`src/rtl/stopwatch_seq_ctrl.sv`:
```
// Stopwatch sequencer: tick prescaler, run/lap/pause FSM, BCD ripple enables.
// Optional macro STOPWATCH_AUTO_WRAP_EN: wrap on overflow instead of DONE.
module stopwatch_seq_ctrl #(
  parameter int NUM_DIGITS = 4,
  parameter int TICK_DIV   = 1000000,
  parameter int DIV_W      = 20
) (
  input  logic                  clock,
  input  logic                  reset,
  input  logic                  start_stop,
  input  logic                  lap,
  input  logic                  clear,
  input  logic [NUM_DIGITS-1:0] digit_eq_9,
  output logic [NUM_DIGITS-1:0] digit_inc,
  output logic                  digit_clr,
  output logic                  running,
  output logic                  freeze,
  output logic                  overflow
);

  typedef enum logic [2:0] {
    S_IDLE  = 3'd0,
    S_RUN   = 3'd1,
    S_LAP   = 3'd2,
`ifndef STOPWATCH_AUTO_WRAP_EN
    S_DONE  = 3'd4,
`endif
    S_PAUSE = 3'd3
  } state_e;

  localparam logic [DIV_W-1:0] PRESC_MAX = DIV_W'(TICK_DIV - 1);

  state_e           state_q, state_d;
  logic [DIV_W-1:0] presc_q, presc_d;
  logic             clr_q, clr_d;
  logic             active;
  logic             tick;
  logic             all9;
  logic             carry;

  // Tick generation and ripple-carry enables for the digit cascade
  always_comb begin
    active    = (state_q == S_RUN) || (state_q == S_LAP);
    tick      = active && (presc_q == PRESC_MAX);
    all9      = &digit_eq_9;
    digit_inc = '0;
    carry     = tick;
    for (int i = 0; i < NUM_DIGITS; i++) begin
      digit_inc[i] = carry;
      carry        = carry & digit_eq_9[i];
    end
  end

  // Next state, prescaler and clear pulse; clear > start_stop > lap
  always_comb begin
    state_d = state_q;
    clr_d   = 1'b0;
    presc_d = '0;
    unique case (state_q)
      S_IDLE: begin
        if (clear) clr_d = 1'b1;
        else if (start_stop) state_d = S_RUN;
      end
      S_RUN: begin
`ifndef STOPWATCH_AUTO_WRAP_EN
        if (tick && all9) state_d = S_DONE;
        else
`endif
        if (start_stop) state_d = S_PAUSE;
        else if (lap) state_d = S_LAP;
      end
      S_LAP: begin
`ifndef STOPWATCH_AUTO_WRAP_EN
        if (tick && all9) state_d = S_DONE;
        else
`endif
        if (start_stop) state_d = S_PAUSE;
        else if (lap) state_d = S_RUN;
      end
      S_PAUSE: begin
        if (clear) begin
          clr_d   = 1'b1;
          state_d = S_IDLE;
        end else if (start_stop) begin
          state_d = S_RUN;
        end
      end
`ifndef STOPWATCH_AUTO_WRAP_EN
      S_DONE: begin
        if (clear) begin
          clr_d   = 1'b1;
          state_d = S_IDLE;
        end
      end
`endif
      default: state_d = S_IDLE;
    endcase
    // Prescaler follows the current state; pause keeps the partial tick
    unique case (state_q)
      S_RUN, S_LAP: presc_d = tick ? '0 : presc_q + DIV_W'(1);
      S_PAUSE:      presc_d = presc_q;
      default:      presc_d = '0;
    endcase
  end

  // State, prescaler and clear pulse registers
  always_ff @(posedge clock or negedge reset) begin
    if (!reset) begin
      state_q <= S_IDLE;
      presc_q <= '0;
      clr_q   <= 1'b0;
    end else begin
      state_q <= state_d;
      presc_q <= presc_d;
      clr_q   <= clr_d;
    end
  end

`ifdef STOPWATCH_AUTO_WRAP_EN
  logic ovf_q, ovf_d;

  // One-cycle overflow pulse after the cascade wraps
  always_comb begin
    ovf_d = tick & all9;
  end

  // Overflow pulse register
  always_ff @(posedge clock or negedge reset) begin
    if (!reset) ovf_q <= 1'b0;
    else        ovf_q <= ovf_d;
  end

  assign overflow = ovf_q;
`else
  assign overflow = (state_q == S_DONE);
`endif

  assign running   = active;
  assign freeze    = (state_q == S_LAP);
  assign digit_clr = ~reset | clr_q;

endmodule

```
`config.mk`:
```
export PLATFORM = asap7
export DESIGN_NAME = stopwatch_seq_ctrl
export DESIGN_NICKNAME = d
export VERILOG_FILES = /design/src/rtl/stopwatch_seq_ctrl.sv
export SDC_FILE = /design/constraint.sdc
export NUM_CORES = 1
export LEC_CHECK = 0
export BUFFER_PORTS_ARGS = -buffer_cell BUFx2_ASAP7_75t_R
export CAP_MARGIN = 40
export CORE_AREA = 0.5 0.5 7.3 7.5
export CORNER = TC
export DETAILED_ROUTE_END_ITERATION = 7
export DIE_AREA = 0 0 7.8 8
export PLACE_DENSITY = 0.7
export SLEW_MARGIN = 20
export SYNTH_ARGS = -nofsm -noshare
export SYNTH_HDL_FRONTEND = slang
export SYNTH_SLANG_ARGS = --single-unit
```
`constraint.sdc`:
```
# times in ps, capacitances in fF
create_clock -name clock -period 460 [get_ports clock]
set_clock_uncertainty 20 [all_clocks]
set_input_delay 92 -clock clock [delete_from_list [all_inputs] [get_ports clock]]
set_output_delay 92 -clock clock [all_outputs]
set_load 5 [all_outputs]
```
==> results.toml, run 1 <==
[pwr]
p_int_mw = 0.105
clkPwrFrac_pct = 13.6
switchingPower_mw = 0.0943
p_sw_share_pct = 47.4
peakVddDrop_mv = 2.04
p_leak_nw = 19.1
pwr-share-comb_pct = 56.3
powerDensity_mw_per_mm2 = 7480
p_seq_share_pct = 30.1

[worst_hold_path]
hold_class = "in2async"

[grt]
grt_start_max_net_pins = 26
grt_pass1_vias = 1519
grt_overflow = 0
grt_first_pass_wirelength_um = 647
globalRouteTotalUtil_pct = 8.08

[clocking]
cts_tree = "done"
clkTransAtPathRegs_ps = 44
cts_hold_buf = 0
numCtsBuffers = 3
cts_max_path_buffers = 2
cts.sinks = 24
cts_root_buf = "BUFx2"
cts_setup_buffers = 0
clk_latency_ps = 51
postCtsResizedCells = 0
cts_max_level = 1

[detailed_routing]
wl_um = 392
drc = 0
vias_per_cell = 6.36
via_count = 1615
final_antenna_net_count = 0
drt_pre_antenna_iters = 2
wl_per_cell_um = 1.54
drt_iter0_markers = 22

[sta]
max_freq_mhz = 2220
period_minus_slack_ps = 451
worst_slew_pin_slew_ps = 116
setup_viol = 0
hold_viol_final = 0
relSlewSlack_pct = 63.6
drv_slew = 0
fin_ws_ps = 9.18
fin_crit_sh_pct = 98.0

[placement]
portBuffers = 16
dp_cells = 241
dp_slack_ps = 64.8
dp_hpwl_um = 294
postPlaceCellArea_um2 = 25.6
routabilityCongestion = 0.557

[floorplanning]
num_io_pins = 17
fp-row-count = 25
dieHeight_um = 8
dieWidth_um = 7.80
die-area_um2 = 62.4
start_util_pct = 49.0
coreArea_um2 = 45.6

[final_layout]
most-common-layout-cells = "24 x DFFASRHQNx1, 24 x TIEHIx1, 19 x BUFx2, 15 x INVx1, 15 x AND3x1"
antenna_cells = 0
final_area_um2 = 26.6
num-fill-cells = 238
nNetsFinal = 214
drive_above_1_share_pct = 32.8
layout.cells.non_filler = 254
area_growth_pct = 19.3

[critical_path]
r2r-start = "state_q[0]$_DFFE_PN0P_"
crit_type = "reg2out"
startpoint_type = "register"
reg2regPathDepth = 6
r2r_end = "presc_q[8]$_DFFE_PN0N_"
cp.required_ps = 348
crit_path_max_fanout = 7
arrival_ps = 339
reg2reg_slack_ps = 133
cp-end-kind = "output pin"

[yosys]
synthesis.instances = 155
ys_ff_latch = 24
ys_warn_count = 1
avgSynthCellArea_um2 = 0.144
syn_area_um2 = 22.3
synthDistinctLibCells = 35
ys_seq_area_share_pct = 40.7

[run_status]
status = "completed"

[flow_run]
maxCapViolCount = 0
==> worst max-delay path, stage by stage (launching register included) <==
cell	delay [ps]
DFFASRHQNx1	82
OR4x1	54
NOR2x2	18
AND5x2	51
AND3x2	35
AND2x4	20
BUFx2	26
==> area by class of cell <==
cell class / instances / area [um2] / share of cell area (%)
timing repair buffer: 28 / 2.22 / 8.32
sequential: 24 / 9.10 / 34.2
tap: 50 / 1.46 / 5.47
clock inverter: 1 / 0.0729 / 0.274
multi-input combinational: 108 / 11.8 / 44.2
tie: 24 / 1.05 / 3.94
clock buffer: 3 / 0.219 / 0.821
inverter: 16 / 0.744 / 2.79
==> power by group through the flow <==
stage | combinational (mW) | sequential, mW | clock, mW
3_3_place_gp | 0.101 | 0.0629 | 0
4_1_cts | 0.102 | 0.0615 | 0.0278
6_report | 0.112 | 0.0598 | 0.0272
5_1_grt | 0.117 | 0.0604 | 0.0297
3_5_place_dp | 0.102 | 0.0632 | 0
2_1_floorplan | 0.0959 | 0.0584 | 0
==> flip-flops by register name (all words and copies together), names as in the netlist <==
signal	cells
state_q	3
clr_q	1
presc_q	20
==> per-stage QoR <==
stage / util [%] / total power, mW / TNS [ps] / hold WS (ps)
2_1_floorplan: - / 0.154 / 0 / 48.5
3_3_place_gp: 56.1 / 0.164 / 0 / 50.7
3_5_place_dp: 56.1 / 0.165 / 0 / 51.6
4_1_cts: 56.7 / 0.192 / 0 / 32.3
5_1_grt: 58.5 / 0.207 / -0.211 / 31.5
6_report: 58.5 / 0.199 / 0 / 28.7
==> synth_stat cells <==
cell type | instances | share of area [%]
INVx4 | 1 | 0.39
AND5x1 | 1 | 0.52
TIEHIx1 | 1 | 0.20
AND3x2 | 2 | 0.91
AOI21x1 | 5 | 2.6
OR5x1 | 3 | 1.6
NAND2x2 | 1 | 0.65
AO31x2 | 2 | 2.1
OR4x2 | 2 | 1.0
AO211x2 | 1 | 1.0
AND3x1 | 15 | 5.9
XNOR2x2 | 2 | 1.4
XOR2x1 | 1 | 0.78
AND2x2 | 10 | 3.9
AO21x2 | 1 | 0.46
AND5x2 | 2 | 2.6
OA211x2 | 3 | 1.6
DFFASRHQNx1 | 24 | 41
NOR2x1 | 4 | 1.6
BUFx4f | 2 | 1.0
BUFx2 | 2 | 0.65
OR2x2 | 2 | 0.78
NOR2x2 | 1 | 0.65
AO21x1 | 6 | 2.3
AO221x1 | 1 | 0.65
XOR2x2 | 3 | 2.2
OAI21x1 | 7 | 3.7
AND4x1 | 1 | 0.46
INVx1 | 15 | 2.9
OR4x1 | 7 | 3.2
OR3x1 | 11 | 4.3
BUFx6f | 2 | 1.3
AND4x2 | 1 | 0.52
NAND2x1 | 12 | 4.7
AND2x4 | 1 | 0.65
==> worst max-delay path by stage <==
stage | from | to | slack, ps
finish | presc_q[5]$_DFFE_PN0N_ | digit_inc[3] | 9
global route | presc_q[5]$_DFFE_PN0N_ | digit_inc[3] | -0.2
floorplan | presc_q[0]$_DFFE_PN0N_ | digit_inc[3] | 82
detailed placement | state_q[0]$_DFFE_PN0P_ | digit_inc[3] | 65
CTS | state_q[0]$_DFFE_PN0P_ | digit_inc[3] | 0.7
global placement | state_q[0]$_DFFE_PN0P_ | digit_inc[3] | 71
==> routing by layer <==
layer	track usage, %	wire, um	vias up
M6	0	0	0
M3	16.9	213	73
M7	0	0	-
M5	2.72	12	0
M4	1.30	23	18
M2	18.3	142	909
M1	-	-	615
==> cells by family (layout without fill, tap and decap cells) <==
logic type / count (synthesis) / in the layout / synth area share [%]
DFF: 24 / 24 / 40.7
AOI/OAI and AO/OA: 26 / 26 / 14.4
other: 1 / 24 / 0.196
xor gates and xnor gates: 6 / 6 / 4.37
buffers and inverters: 22 / 48 / 6.33
and+or+nand+nor: 76 / 76 / 33.9
(Power assumes the default switching activity.)
==> run 2: changes to the inputs <==
- ABC_AREA: unset -> 0
- CELL_PAD_IN_SITES_DETAIL_PLACEMENT: unset -> 0
- CELL_PAD_IN_SITES_GLOBAL_PLACEMENT: unset -> 1
- PLACE_DENSITY: 0.7 -> unset
- PLACE_DENSITY_LB_ADDON: unset -> 0.1
==> run 2 against run 1 <==
Wire length is 3.6% higher; highest routed layer unchanged; critical path depth stayed put; global-route usage is 0.31 points higher; utilization is 0.77 points lower; via count is 1.1% lower; fmax is 0.65% higher; largest power group unchanged; first-iteration DRC count is 14% lower; final cell count is 1.6% lower; non-clock buffer count is 4 lower; critical endpoint unchanged.
==> results.toml, run 2 (synthesized netlist as in run 1, its figures left out) <==
[run_status]
status = "completed"

[critical_path]
max_stage_delay_ps = 87
cpLargestDelayFamily = "simple AND/OR/NAND/NOR gates"
crit_cells = 6
crit_type = "reg2out"
cp-end-kind = "output pin"
slowest_stage = "DFFASRHQNx1"
reg2regPathDepth = 6
arrival_ps = 336
cp.required_ps = 348
startpoint_type = "register"
cp_num_buf_inv = 1
cp_cell_sequence = "AND3x1, AND4x1, AND5x2, AND3x2, AND2x4, BUFx2"
crit_path_max_fanout = 7

[sta]
worst_slew_pin_slew_ps = 114
period_minus_slack_ps = 448
setup_viol = 0
drv_slew = 0
grt_setup_unrepaired = "false"
max_freq_mhz = 2230
hold_viol_final = 0
fin_tns_setup_ps = 0
relSlewSlack_pct = 64.5
fin_crit_sh_pct = 97.4

[floorplanning]
dieWidth_um = 7.80
die-area_um2 = 62.4
fp-row-count = 25
num_io_pins = 17
dieHeight_um = 8
coreArea_um2 = 45.6
start_util_pct = 49.0

[clocking]
cts_tree = "done"
cts_root_buf = "BUFx2"
numCtsBuffers = 3
clkTransAtPathRegs_ps = 43
cts.sinks = 24
cts_max_path_buffers = 2
clk_latency_ps = 50
cts_max_level = 1

[worst_hold_path]
hold_class = "in2async"

[pwr]
p_leak_nw = 18.4
peakVddDrop_mv = 1.81
powerDensity_mw_per_mm2 = 7500

[detailed_routing]
via_count = 1597
drt_iter0_markers = 19
final_antenna_net_count = 0
wl_per_cell_um = 1.62
route.m3.wl_um = 209
wl_m4_um = 23
drt_pre_antenna_iters = 2
maxUsedRoutingLayer = "M5"
vias_per_cell = 6.39
wl_m2_um = 164
wl_um = 406
drc = 0

[final_layout]
largest-register = "presc_q"
layout.cells.non_filler = 250
num-fill-cells = 232
largest_register_ffs = 20
most-common-layout-cells = "24 x DFFASRHQNx1, 24 x TIEHIx1, 19 x BUFx2, 15 x INVx1, 15 x AND3x1"
area_growth_pct = 17.7
nNetsFinal = 210
drive_above_1_share_pct = 31.5
antenna_cells = 0
reg.largest.list = "presc_q x20, state_q x3, clr_q x1"

[grt]
grt_pass1_vias = 1496
grt_first_pass_wirelength_um = 665
grt_overflow = 0
globalRouteTotalUtil_pct = 8.40
grt_start_max_net_pins = 26

[placement]
portBuffers = 16
routabilityCongestion = 0.501
dp_hpwl_um = 307
dp_cells = 241

[flow_run]
maxCapViolCount = 0
-- run 2: changes by cell type in the layout (fill, tap and decap cells not counted) --
cell,previous run,this run
BUFx3,12,8
-- run 2: per-stage QoR --
stage               cell area (um2)  hold slack, ps  utilization, %  worst slack (ps)  power [mW]
floorplan                      23.3            48.5               -              82.4       0.154
finish                         26.3            31.2            57.7              12.1       0.197
detailed placement             25.6            51.6            56.1              64.5       0.166
CTS                            25.9            31.9            56.7              2.09       0.192
global route                   26.3            31.5            57.7              1.92       0.205
global placement               25.6            51.3            56.1              69.7       0.164
-- run 2: final timing paths --
path	startpoint	to	slack [ps]
max	presc_q[11]$_DFFE_PN0N_	digit_inc[3]	12
min in group clock	clear	clr_q$_DFF_PN0_	44
min	reset	presc_q[1]$_DFFE_PN0N_	31
max reg2reg	state_q[1]$_DFFE_PN0P_	presc_q[8]$_DFFE_PN0N_	137
max in group asynchronous	reset	presc_q[10]$_DFFE_PN0N_	359
min reg2reg	presc_q[3]$_DFFE_PN0N_	presc_q[3]$_DFFE_PN0N_	48
-- run 2: layout make-up --
cell class / count / area, um2 / share of cell area [%]
multi-input cells: 108 / 11.8 / 44.8
flip-flops and latches: 24 / 9.10 / 34.6
repair buffers: 24 / 1.87 / 7.10
well taps: 50 / 1.46 / 5.55
tie cells: 24 / 1.05 / 3.99
inverters: 16 / 0.744 / 2.83
clock buffers: 3 / 0.219 / 0.832
clock inverters: 1 / 0.0729 / 0.277
-- run 2: timing repair --
action | CTS | global route
setup endpoints to repair | 0 | 1
setup buffers | 0 | 5
hold buffers | 0 | 0
gates resized for setup | 0 | 0
-- run 2: per-layer routing --
metal / vias to the layer above / global-route usage (%)
M5: 0 / 2.11
M6: 0 / 0
M1: 608 / -
M3: 76 / 16.8
M7: - / 0
M4: 14 / 1.23
M2: 899 / 20.8
-- run 2: power by group --
part / leakage [nW] / internal, mW / switching [mW]
sequential: 3.52 / 0.0517 / 0.00778
combinational: 14.6 / 0.0438 / 0.0669
clock: 0.281 / 0.00773 / 0.0193
